==> src/rtl/xio_arb_pkg.sv <==
// Shared arbitration types and helpers for the XIO request arbiter.
//   arb_state_t : arbiter FSM state (IDLE, OFFER)
//   idx_none()  : no-winner index code (only the MSB set) for a given index width
package xio_arb_pkg;

    typedef enum logic {
        IDLE  = 1'b0,
        OFFER = 1'b1
    } arb_state_t;

    // No-winner code: bit idx_w set, lower idx_w bits clear. Callers cast to IDX_W+1 bits.
    function automatic logic [31:0] idx_none(input int unsigned idx_w);
        return 32'(1) << idx_w;
    endfunction

endpackage

==> src/rtl/priority_encoder_n.sv <==
// Combinational N-wide priority encoder with a "no winner" flag in the index MSB.
//   vec_i : request vector to encode
//   idx_o : {none, index}; none=1 when vec_i is all zero
// LSB_FIRST=1 picks the lowest set bit, LSB_FIRST=0 picks the highest set bit.
module priority_encoder_n
    import xio_arb_pkg::*;
#(
    parameter int unsigned WIDTH     = 8,
    parameter bit          LSB_FIRST = 1'b0,
    localparam int unsigned IDX_W    = $clog2(WIDTH)
) (
    input  logic [WIDTH-1:0] vec_i,
    output logic [IDX_W:0]   idx_o
);

    localparam logic [IDX_W:0] IDX_NONE = (IDX_W + 1)'(idx_none(IDX_W));

    // The last match in scan order wins, so scan direction sets the priority.
    always_comb begin
        idx_o = IDX_NONE;
        if (LSB_FIRST) begin
            for (int i = int'(WIDTH) - 1; i >= 0; i--) begin
                if (vec_i[i]) idx_o = {1'b0, IDX_W'(i)};
            end
        end else begin
            for (int i = 0; i < int'(WIDTH); i++) begin
                if (vec_i[i]) idx_o = {1'b0, IDX_W'(i)};
            end
        end
    end

endmodule

==> src/rtl/priority_arbiter.sv <==
// Registered N-channel request arbiter with valid/ready grant offer.
//   clk, rst   : clock, asynchronous active-high reset
//   req_i      : request lines (latched when STICKY=1, level when STICKY=0)
//   mask_i     : per-channel enable; masked requests stay pending but never win
//   ready_i    : consumer accepts the current offer
//   valid_o    : grant offer valid
//   index_o    : winner index, MSB set = no winner
//   grant_o    : one-hot winner, zero when !valid_o
//   pending_o  : pending register (STICKY=1) or req_i & mask_i (STICKY=0)
module priority_arbiter
    import xio_arb_pkg::*;
#(
    parameter int unsigned  NUM_REQ = 8,
    parameter int unsigned  RR_MODE = 0,
    parameter int unsigned  STICKY  = 1,
    localparam int unsigned IDX_W   = $clog2(NUM_REQ)
) (
    input  logic               clk,
    input  logic               rst,
    input  logic [NUM_REQ-1:0] req_i,
    input  logic [NUM_REQ-1:0] mask_i,
    input  logic               ready_i,
    output logic               valid_o,
    output logic [IDX_W:0]     index_o,
    output logic [NUM_REQ-1:0] grant_o,
    output logic [NUM_REQ-1:0] pending_o
);

    localparam logic [IDX_W:0]   IDX_NONE = (IDX_W + 1)'(idx_none(IDX_W));
    localparam logic [IDX_W-1:0] IDX_LAST = IDX_W'(NUM_REQ - 1);

    arb_state_t         state_q;
    logic               valid_q;
    logic [IDX_W:0]     idx_q;
    logic [NUM_REQ-1:0] grant_q;
    logic [NUM_REQ-1:0] pend_q;
    logic [NUM_REQ-1:0] pend_d;
    logic [IDX_W-1:0]   rr_ptr_q;
    logic [IDX_W-1:0]   rr_ptr_d;

    logic               accept;
    logic [NUM_REQ-1:0] clr;
    logic [NUM_REQ-1:0] elig;
    logic [NUM_REQ-1:0] upper_mask;
    logic [IDX_W:0]     fix_idx;
    logic [IDX_W:0]     rr_upper_idx;
    logic [IDX_W:0]     rr_full_idx;
    logic [IDX_W:0]     rr_idx;
    logic [IDX_W:0]     win_idx;
    logic               win_valid;
    logic [NUM_REQ-1:0] win_onehot;

    // Next pending set and the eligible vector used for this cycle's arbitration.
    // Arbitrating on the next pending value gives 1-cycle request-to-valid latency
    // and lets an accept re-arbitrate in the same cycle; a set beats a clear.
    always_comb begin
        accept = valid_q & ready_i;
        clr    = accept ? grant_q : '0;
        pend_d = (STICKY != 0) ? ((pend_q & ~clr) | req_i) : req_i;
        elig   = pend_d & mask_i;
    end

    // Round-robin pointer moves past the accepted winner; the re-arbitration in
    // the accept cycle already uses the advanced pointer.
    always_comb begin
        rr_ptr_d = rr_ptr_q;
        if (accept) begin
            rr_ptr_d = (idx_q[IDX_W-1:0] == IDX_LAST) ? '0 : idx_q[IDX_W-1:0] + IDX_W'(1);
        end
        for (int i = 0; i < int'(NUM_REQ); i++) begin
            upper_mask[i] = (32'(rr_ptr_d) <= 32'(i));
        end
    end

    priority_encoder_n #(.WIDTH(NUM_REQ), .LSB_FIRST(1'b0)) u_enc_fix (
        .vec_i (elig),
        .idx_o (fix_idx)
    );

    priority_encoder_n #(.WIDTH(NUM_REQ), .LSB_FIRST(1'b1)) u_enc_rr_upper (
        .vec_i (elig & upper_mask),
        .idx_o (rr_upper_idx)
    );

    priority_encoder_n #(.WIDTH(NUM_REQ), .LSB_FIRST(1'b1)) u_enc_rr_full (
        .vec_i (elig),
        .idx_o (rr_full_idx)
    );

    // RR: first eligible at/above the pointer, else wrap to the lowest eligible.
    always_comb begin
        rr_idx    = rr_upper_idx[IDX_W] ? rr_full_idx : rr_upper_idx;
        win_idx   = (RR_MODE != 0) ? rr_idx : fix_idx;
        win_valid = ~win_idx[IDX_W];
        for (int i = 0; i < int'(NUM_REQ); i++) begin
            win_onehot[i] = win_valid && (win_idx[IDX_W-1:0] == IDX_W'(i));
        end
    end

    // Arbiter FSM with registered offer outputs; the offer is frozen until accepted.
    always_ff @(posedge clk or posedge rst) begin
        if (rst) begin
            state_q  <= IDLE;
            valid_q  <= 1'b0;
            idx_q    <= IDX_NONE;
            grant_q  <= '0;
            pend_q   <= '0;
            rr_ptr_q <= '0;
        end else begin
            pend_q   <= (STICKY != 0) ? pend_d : '0;
            rr_ptr_q <= rr_ptr_d;
            case (state_q)
                IDLE: begin
                    if (win_valid) begin
                        state_q <= OFFER;
                        valid_q <= 1'b1;
                        idx_q   <= win_idx;
                        grant_q <= win_onehot;
                    end
                end
                OFFER: begin
                    if (ready_i) begin
                        if (win_valid) begin
                            valid_q <= 1'b1;
                            idx_q   <= win_idx;
                            grant_q <= win_onehot;
                        end else begin
                            state_q <= IDLE;
                            valid_q <= 1'b0;
                            idx_q   <= IDX_NONE;
                            grant_q <= '0;
                        end
                    end
                end
                default: begin
                    state_q <= IDLE;
                    valid_q <= 1'b0;
                    idx_q   <= IDX_NONE;
                    grant_q <= '0;
                end
            endcase
        end
    end

    assign valid_o   = valid_q;
    assign index_o   = idx_q;
    assign grant_o   = grant_q;
    assign pending_o = (STICKY != 0) ? pend_q : (req_i & mask_i);

endmodule

==> config.mk <==
export PLATFORM = asap7
export DESIGN_NAME = priority_arbiter
export DESIGN_NICKNAME = d
export VERILOG_FILES = /design/src/rtl/xio_arb_pkg.sv /design/src/rtl/priority_encoder_n.sv /design/src/rtl/priority_arbiter.sv
export SDC_FILE = /design/constraint.sdc
export NUM_CORES = 1
export LEC_CHECK = 0
export BUFFER_PORTS_ARGS = -buffer_cell BUFx4_ASAP7_75t_R
export CORE_UTILIZATION = 48
export CORNER = WC
export DETAILED_ROUTE_END_ITERATION = 12
export HOLD_SLACK_MARGIN = 6.0
export PLACE_DENSITY = 0.78
export SYNTH_ARGS = -nofsm -noshare
export SYNTH_HDL_FRONTEND = slang
export SYNTH_SLANG_ARGS = --single-unit
export TNS_END_PERCENT = 1
==> constraint.sdc <==
# times in ps, capacitances in fF
create_clock -name clk -period 530 [get_ports clk]
set_clock_uncertainty 10 [all_clocks]
set_input_delay 79.5 -clock clk [delete_from_list [all_inputs] [get_ports clk]]
set_output_delay 79.5 -clock clk [all_outputs]
set_load 3 [all_outputs]
==> metrics, run 1 <==
outcome=finished clean; CP Capture Type=flop; asr flop ratio synth=1.00; vias in the first global route=1497; Max Clock Freq=1930 MHz; area of the multi-input gates=8.56 um^2; Synth area leader=DFFASRHQNx1; Synth area leaders=DFFASRHQNx1, AO21x1, INVx1, OA21x2, OR3x1; drt first pass iters=3; DRC=0; root buffer cell=BUFx2; largest family of logic cells by synthesized area=compound AO/OA/AOI/OAI gates; post-synthesis register bit count=22; Final Critical Period=518 ps; Antenna Cells=0; register area=8.34 um^2; hold_buf cts=0; DIE AREA=67.9 um^2; post-synthesis cell count=139; clk slew on worst S/H paths=61 ps; GP Congestion=0.496; Post-Syn Area per Cell=0.134 um^2; post-synthesis sequential area ratio=0.446; CORE AREA=36.9 um^2; number of distinct library cells after synthesis=28; first-pass GRT wire length=644 um; peak supply drop=0.00127 V; Worst-Margin Slew=113 ps; Largest stage delay, worst path=103 ps; chip height=8.24 um; total track usage=0.0746; Tcrit/Tclk final=0.977; fin nets=226; cell family with most CP delay=simple AND/OR/NAND/NOR gates; commonest non-fill, non-tap cell in the layout=BUFx4; post-synthesis simple-gate area fraction=0.172; Setup Viol. Count Final=0; ANT nets after route=0; Max Root-Sink Buffers=2; worst-path maximum fanout=12; crit path DAT=580 ps; Final HPWL DP=321 um; vias per inst=6.32; drt wl/cell=1.62 um; CTS tree=done; port bufs=39; commonest non-fill, non-tap cells in the layout=BUFx4, INVx1, DFFASRHQNx1, TIEHIx1, AO21x1; worst-path cell chain=BUFx3, OR4x1, AO22x2, OR5x2, BUFx2, AO21x1, OA31x2; post-synthesis xor/xnor area fraction=0; Fin. Hold Viols=0; clock latency on the worst-skew pair=73 ps; ys flop type=DFFASRHQNx1; die span in x=8.24 um; clk sinks=22; DP Cell Count=243; Adder-Cell Fraction of Synth Area=0; total grt overflow=0; setup repair after global routing missed its margin=false; worst min path class=in2async; Critical-path top delay cell=DFFASRHQNx1; Buf/Inv on CP=2; Worst Setup Start Kind=flop; I/O pin cnt=40; Max-slew headroom=0.648; final WL=406 um; Cell Area, Synth=18.7 um^2; MaxCap Viol Count=0; # fillers=207; Worst Path Required=592 ps; initial core utilization=0.507; DRC marker count from the first detailed-route iteration=28; area delta synth->final=35.4%; routed via count=1580; Pwr Density=3030 mW/mm^2; YS warnings=1; total CTS buffers=3; setup TNS=0 ps; fin cells=250; crit path kind=reg2reg; area fraction of the dominant cell type after synthesis=0.446; FP Rows=22; Compound-Gate Fraction of Synth Area=0.281; Pleak=263 nW; largest net degree at the start of global routing=19; htree depth=1; Max Transition Viols Final=0; fraction of layout cells with a size suffix above 1=0.359
==> repair_timing <==
action	in CTS	in global routing
gates resized for setup	0	1
setup buffers	0	2
endpoints found under the setup margin	0	7
endpoints found under the hold margin	0	0
==> per-stage QoR <==
stage,instance area [um^2],hold slack (ps),power [mW],util,setup WS (ps)
finish,25.3,16.2,0.0767,0.686,12.4
floorplan,19.6,70.9,0.0510,-,2.51
global placement,24.8,74.4,0.0596,0.672,18.6
detailed placement,24.8,77.6,0.0598,0.672,8.83
global route,25.3,12.9,0.0795,0.686,3.06
CTS,25.1,15.0,0.0767,0.679,5.18
==> routing by layer <==
metal  up-vias  GRT usage  routed length [um]
M4          29     0.0209                  49
M7           -          0                   0
M5           0     0.0387                  28
M3         124      0.151                 194
M6           0          0                   0
M1         593          -                   -
M2         834      0.155                 133
==> worst register-to-register path: stages (launching register included) <==
cell	delay [ps]
DFFASRHQNx1	103
BUFx3	49
OR4x1	72
AO22x2	56
OR5x2	101
BUFx2	48
AO21x1	35
OA31x2	43
==> final timing paths <==
path	start	depth (start not counted)	slack [ps]	end
max	valid_o$_DFFE_PP0P_	7	12	index_o[0]$_DFFE_PP0P_
min	rst	2	16	grant_o[2]$_DFFE_PP0P_
max reg2reg	valid_o$_DFFE_PP0P_	7	12	index_o[0]$_DFFE_PP0P_
min reg2reg	index_o[1]$_DFFE_PP0P_	1	75	index_o[1]$_DFFE_PP0P_
max in group asynchronous	rst	3	367	index_o[1]$_DFFE_PP0P_
min in group clk	req_i[5]	2	25	pending_o[5]$_DFF_PP0_
==> kinds of logic after synthesis <==
kind of cell	Yosys count
buffers and inverters	35
other	1
flip-flops	22
AO/OA/AOI/OAI	47
AND/OR/NAND/NOR	34
==> synthesized netlist by cell type, types with 3 or more instances <==
cell	instances
AO21x1	17
AO22x1	4
AOI21x1	3
OR3x1	10
BUFx2	3
NAND2x1	4
DFFASRHQNx1	22
INVx1	28
OR4x1	8
AO32x1	3
AND2x2	3
OA21x2	11
==> state kept, by name, indices dropped and copies added, names as in the netlist <==
signal / flops
valid_o: 1
pending_o: 8
grant_o: 8
index_o: 4
state_q: 1
==> power by group <==
part           switching (mW)  internal [mW]
Sequential            0.00133         0.0329
Clock                  0.0122        0.00526
Combinational          0.0129         0.0119
==> layout make-up <==
cell class                 instances  area share
timing repair buffer              47       0.181
tap                               44      0.0507
sequential                        22       0.329
inverter                          29      0.0513
multi-input combinational         82       0.338
clock inverter                     1     0.00288
clock buffer                       3     0.00864
tie                               22      0.0380
Power figures use the tool's default switching activity.
==> inputs of run 2 (changes only) <==
CORE_UTILIZATION = 49   (was 48)
CTS_BUF_LIST = BUFx4_ASAP7_75t_R BUFx8_ASAP7_75t_R   (was not set)
PLACE_DENSITY = 0.79   (was 0.78)
==> run 2 against run 1 <==
Sequential share of layout area is 0.29 points higher; non-clock buffer count is 2 lower; via count is 1.0% higher; worst setup slack better by 1.4 ps; critical path type unchanged.
==> metrics, run 2 (synthesized netlist as in run 1, its figures left out) <==
outcome=finished clean; GP Congestion=0.489 (-1.5%); final WL=404 um (-0.49%); # fillers=199 (-3.9%); Worst Setup Start Kind=flop; WHS Path Cells=2; Max-slew headroom=0.340 (-0.308); ANT nets after route=0 (unchanged); Largest stage delay, worst path=98 ps (-6 ps); clock latency on the worst-skew pair=75 ps (+2 ps); I/O pin cnt=40 (unchanged); total CTS buffers=3 (unchanged); Worst Path Required=569 ps (-23 ps); total track usage=0.0751 (+0.000529); Worst Hold End=pending_o[5]$_DFF_PP0_; Final Power=0.0781 mW (+1.8%); CTS tree=done; Final HPWL DP=321 um (about the same); largest net degree at the start of global routing=19 (unchanged); DRC=0 (unchanged); root buffer cell=BUFx4; vias in the first global route=1501 (+0.27%); FP Rows=22 (unchanged); Worst-Margin Slew=211 ps (+98.6 ps); vias per inst=6.49 (+2.7%); CORE AREA=36.2 um^2 (-1.7%); setup TNS=0 ps (unchanged); Pleak=262 nW (-0.45%); MaxCap Viol Count=0 (unchanged); WP depth=6 (-1); DRC marker count from the first detailed-route iteration=16 (-43%); crit path DAT=555 ps (-25 ps); Max Clock Freq=1940 MHz (+0.27%); Critical-path top delay cell=OR5x2; initial core utilization=0.516 (+0.00896); crit path kind=reg2reg; Buf/Inv on CP=1 (-1); die span in x=8.18 um (-0.78%); WHS=31.0 ps (+14.8 ps); Tcrit/Tclk final=0.974 (-0.00264); peak supply drop=0.00133 V (+4.1%); Fin. Hold Viols=0 (unchanged); chip height=8.18 um (-0.78%); Final Critical Period=516 ps (-1.40 ps); post-CTS sizing=0 (unchanged); reg2reg setup slack=14 ps (about the same); clk slew on worst S/H paths=35 ps (-27 ps); worst min path class=in2reg; cell family with most CP delay=simple AND/OR/NAND/NOR gates; drt first pass iters=3 (unchanged); Setup Viol. Count Final=0 (unchanged); post-route setup slack=13.8 ps (+1.40 ps); Antenna Cells=0 (unchanged); hold_buf cts=0 (unchanged); Pwr Density=3110 mW/mm^2 (+2.7%); hold path start=req_i[5]; reg2reg start=valid_o$_DFFE_PP0P_; total grt overflow=0 (unchanged); Post-CTS Setup Bufs=0 (unchanged); utilization after layout=0.692 (+0.00611); reg2reg path depth=6 (-1); commonest non-fill, non-tap cell in the layout=BUFx4; clk sinks=22 (unchanged); first-pass GRT wire length=654 um (+1.6%); CP Capture Type=flop; worst-path cell chain=BUFx3, OR4x1, AO22x2, OR5x2, NAND2x2, OA31x2; htree depth=1 (unchanged); post-place setup slack=9.17 ps (+0.340 ps); worst-path maximum fanout=16 (+4); DIE AREA=66.8 um^2 (-1.5%); Critical R2R Capture=index_o[0]$_DFFE_PP0P_; fraction of layout cells with a size suffix above 1=0.351 (-0.00774); commonest non-fill, non-tap cells in the layout=BUFx4, INVx1, DFFASRHQNx1, TIEHIx1, AO21x1; routed via count=1596 (+1.0%); Max Transition Viols Final=0 (unchanged); drt wl/cell=1.64 um (+1.1%); port bufs=39 (unchanged); Max Root-Sink Buffers=2 (unchanged); fin nets=223 (-1.3%); area delta synth->final=34.2%; setup repair after global routing missed its margin=false
-- run 2: cell types whose count changed in the layout (fill, tap and decap cells not counted) --
cell / previous run / this run
INVx3: 2 / 1
BUFx4: 39 / 42
BUFx2: 10 / 5
NAND2x1: 5 / 4
-- run 2: worst max-delay path by stage --
stage / to / startpoint
floorplan: grant_o[0]$_DFFE_PP0P_ / valid_o$_DFFE_PP0P_
global placement: index_o[0]$_DFFE_PP0P_ / ready_i
detailed placement: index_o[0]$_DFFE_PP0P_ / ready_i
CTS: index_o[0]$_DFFE_PP0P_ / valid_o$_DFFE_PP0P_
global route: index_o[0]$_DFFE_PP0P_ / valid_o$_DFFE_PP0P_
finish: index_o[0]$_DFFE_PP0P_ / valid_o$_DFFE_PP0P_
-- run 2: stage by stage --
stage,cell area (um^2),std cells
finish,25.1,246
global route,25.1,246
CTS,25.1,246
detailed placement,24.8,243
global placement,24.8,243
floorplan,19.6,160
-- run 2: worst reg2reg max path: stages (launching register included) --
cell         delay (ps)
DFFASRHQNx1          90
BUFx3                51
OR4x1                79
AO22x2               55
OR5x2                98
NAND2x2              49
OA31x2               58
-- run 2: area by class of cell --
| class | instances | area (um^2) | area share |
|---|---|---|---|
| Multi-Input combinational cell | 81 | 8.47 | 0.338 |
| Sequential cell | 22 | 8.34 | 0.332 |
| Timing Repair Buffer | 45 | 4.43 | 0.177 |
| Inverter | 29 | 1.30 | 0.0517 |
| Tap cell | 44 | 1.28 | 0.0511 |
| Tie cell | 22 | 0.962 | 0.0383 |
| Clock buffer | 3 | 0.306 | 0.0122 |
-- run 2: where the power goes --
group	internal [mW]	total, mW	switching (mW)
Sequential	0.0331	0.0344	0.00130
Clock	0.00805	0.0190	0.0110
Combinational	0.0117	0.0247	0.0128
-- run 2: layer usage --
metal | up-vias | global-route usage | routed length [um]
M1 | 585 | - | -
M7 | - | 0 | 0
M6 | 0 | 0 | 0
M5 | 0 | 0.0305 | 25
M3 | 133 | 0.150 | 191
M4 | 29 | 0.0211 | 37
M2 | 849 | 0.167 | 149
==> inputs of run 3 (changes only) <==
ABC_AREA = 1   (was not set)
CORE_UTILIZATION = 35   (was 49)
CTS_CLUSTER_DIAMETER = 25   (was not set)
PLACE_DENSITY = 0.6   (was 0.79)
==> run 3 against run 2 <==
Sequential power down 2%; worst hold slack better by 3.2 ps; clock power up 2%; wire length down 0.74%; cell count up 13%; critical endpoint is now index_o[1]$_DFFE_PP0P_; largest cell class unchanged; power up 3.3%; synthesized cell count up 12%; global-route usage down 2.0 points; final area up 9.9%.
==> metrics, run 3 <==
peak supply drop=0.000803 V (-39%); Final Critical Period=486 ps (-29.8 ps); drt first pass iters=2 (-1); htree depth=1 (unchanged); Final Power=0.0807 mW (+3.3%); worst min path class=in2reg; Synth area leader=DFFASRHQNx1; reg2reg path depth=9 (+3); commonest non-fill, non-tap cells in the layout=BUFx4, INVx1, OAI21x1, DFFASRHQNx1, TIEHIx1; Worst-Margin Slew=219 ps (+7.42 ps); clock latency on the worst-skew pair=75 ps (about the same); root buffer cell=BUFx4; Post-Syn Area per Cell=0.134 um^2 (-0.60%); CP startpoint=valid_o$_DFFE_PP0P_; total track usage=0.0548 (-0.0203); routed via count=1456 (-8.8%); setup repair after global routing missed its margin=false; post-synthesis sequential area ratio=0.403 (-0.0436); clk sinks=22 (unchanged); vias per inst=5.26 (-19%); Max-slew headroom=0.316 (-0.0232); Antenna Cells=0 (unchanged); setup TNS=0 ps (unchanged); CP Capture Type=flop; Tcrit/Tclk final=0.918 (-0.0562); Worst Path Required=569 ps (about the same); area delta synth->final=33.1%; Setup Viol. Count Final=0 (unchanged); Fin. Hold Viols=0 (unchanged); reg2reg setup slack=44 ps (+30 ps); Final HPWL DP=346 um (+7.9%); asr flop ratio synth=1.00 (unchanged); post-CTS sizing=0 (unchanged); final WL=401 um (-0.74%); crit path kind=reg2reg; CORE AREA=57.6 um^2 (+59%); Worst Setup Start Kind=flop; post-synthesis register bit count=22 (unchanged); outcome=finished clean; clk slew on worst S/H paths=35 ps (about the same); reg2reg start=valid_o$_DFFE_PP0P_; initial core utilization=0.360 (-0.156); port bufs=39 (unchanged); hold_buf cts=0 (unchanged); DRC=0 (unchanged); worst-path maximum fanout=8 (-8); commonest non-fill, non-tap cell in the layout=BUFx4; DRC marker count from the first detailed-route iteration=11 (-5); Max Root-Sink Buffers=2 (unchanged); crit path DAT=526 ps (-29 ps); Cell Area, Synth=20.7 um^2 (+11%); largest net degree at the start of global routing=16 (-3); GP Congestion=0.523 (+6.9%); Max Transition Viols Final=0 (unchanged); Pleak=276 nW (+5.6%); area fraction of the dominant cell type after synthesis=0.403 (-0.0436); FP Rows=28 (+27%); Pwr Density=2920 mW/mm^2 (-6.1%); chip height=9.69 um (+19%); ANT nets after route=0 (unchanged); leading cell types by count after synthesis=INVx1, OAI21x1, DFFASRHQNx1; fraction of layout cells with a size suffix above 1=0.281 (-0.0709); total CTS buffers=3 (unchanged); Max Clock Freq=2060 MHz (+6.1%); fin nets=242 (+8.5%); first-pass GRT wire length=668 um (+2.1%); Post-CTS Setup Bufs=0 (unchanged); post-synthesis cell count=155 (+12%); DIE AREA=94.0 um^2 (+41%); ys flop type=DFFASRHQNx1; drt wl/cell=1.45 um (-12%); MaxCap Viol Count=0 (unchanged); Synth area leaders=DFFASRHQNx1, OAI21x1, AOI21x1, INVx1, NAND2x1; Setup crit end=index_o[1]$_DFFE_PP0P_; CTS tree=done; total grt overflow=0 (unchanged); YS warnings=1 (unchanged); number of distinct library cells after synthesis=19 (-32%); vias in the first global route=1466 (-2.3%); Critical R2R Capture=index_o[1]$_DFFE_PP0P_; I/O pin cnt=40 (unchanged); count leader, synth=INVx1; die span in x=9.69 um (+19%)
-- run 3: worst max-delay path, stage by stage (launching register included) --
cell and delay [ps]:
DFFASRHQNx1 113, NOR2x2 56, AOI21x1 29, OAI21x1 25
NAND2x1 39, OAI21x1 36, NAND3x2 56, BUFx2 63
NAND2x2 18, OAI21x1 12
-- run 3: through the flow --
| step | hold slack (ps) | std cells | setup WS, ps | instance area [um^2] | utilization |
|---|---|---|---|---|---|
| 3_3_place_gp | 72.6 | 274 | 31.0 | 27.3 | 0.474 |
| 6_report | 34.2 | 277 | 43.6 | 27.6 | 0.479 |
| 3_5_place_dp | 72.0 | 274 | 24.3 | 27.3 | 0.474 |
| 2_1_floorplan | 68.8 | 176 | 71.0 | 21.6 | - |
| 4_1_cts | 32.4 | 277 | 40.1 | 27.6 | 0.479 |
| 5_1_grt | 31.9 | 277 | 18.8 | 27.6 | 0.479 |
-- run 3: how the worst min path moves through the flow --
stage | startpoint | endpoint | slack (ps) | depth (start not counted)
4_1_cts | mask_i[6] | grant_o[6]$_DFFE_PP0P_ | 32 | 3
3_3_place_gp | grant_o[4]$_DFFE_PP0P_ | grant_o[4]$_DFFE_PP0P_ | 73 | 1
5_1_grt | mask_i[6] | grant_o[6]$_DFFE_PP0P_ | 32 | 3
2_1_floorplan | index_o[1]$_DFFE_PP0P_ | index_o[1]$_DFFE_PP0P_ | 69 | 1
6_report | mask_i[6] | grant_o[6]$_DFFE_PP0P_ | 34 | 3
3_5_place_dp | grant_o[4]$_DFFE_PP0P_ | grant_o[4]$_DFFE_PP0P_ | 72 | 1
-- run 3: cell families after synthesis --
kind of cell | synth area share
compound gates | 0.264
simple gates | 0.228
buf+inv | 0.103
flops | 0.403
other cells | 0.00211
-- run 3: power by group --
| part | internal, mW | switching (mW) | total, mW |
|---|---|---|---|
| Combinational | 0.0105 | 0.0167 | 0.0274 |
| Clock | 0.00805 | 0.0114 | 0.0194 |
| Sequential | 0.0322 | 0.00163 | 0.0338 |
-- run 3: final cells by class --
class                      count  area [um^2]
inverter                      41         1.88
timing repair buffer          43         4.27
clock buffer                   3        0.306
fill                         334         30.0
multi-input combinational     90         10.2
sequential                    22         8.34
tie                           22        0.962
tap                           56         1.63
-- run 3: routing by layer --
layer,wire length [um],track usage,up-vias
M7,0,0,-
M6,0,0,0
M5,20,0.0215,0
M4,31,0.0207,25
M3,189,0.105,78
M2,159,0.121,768
M1,-,-,585
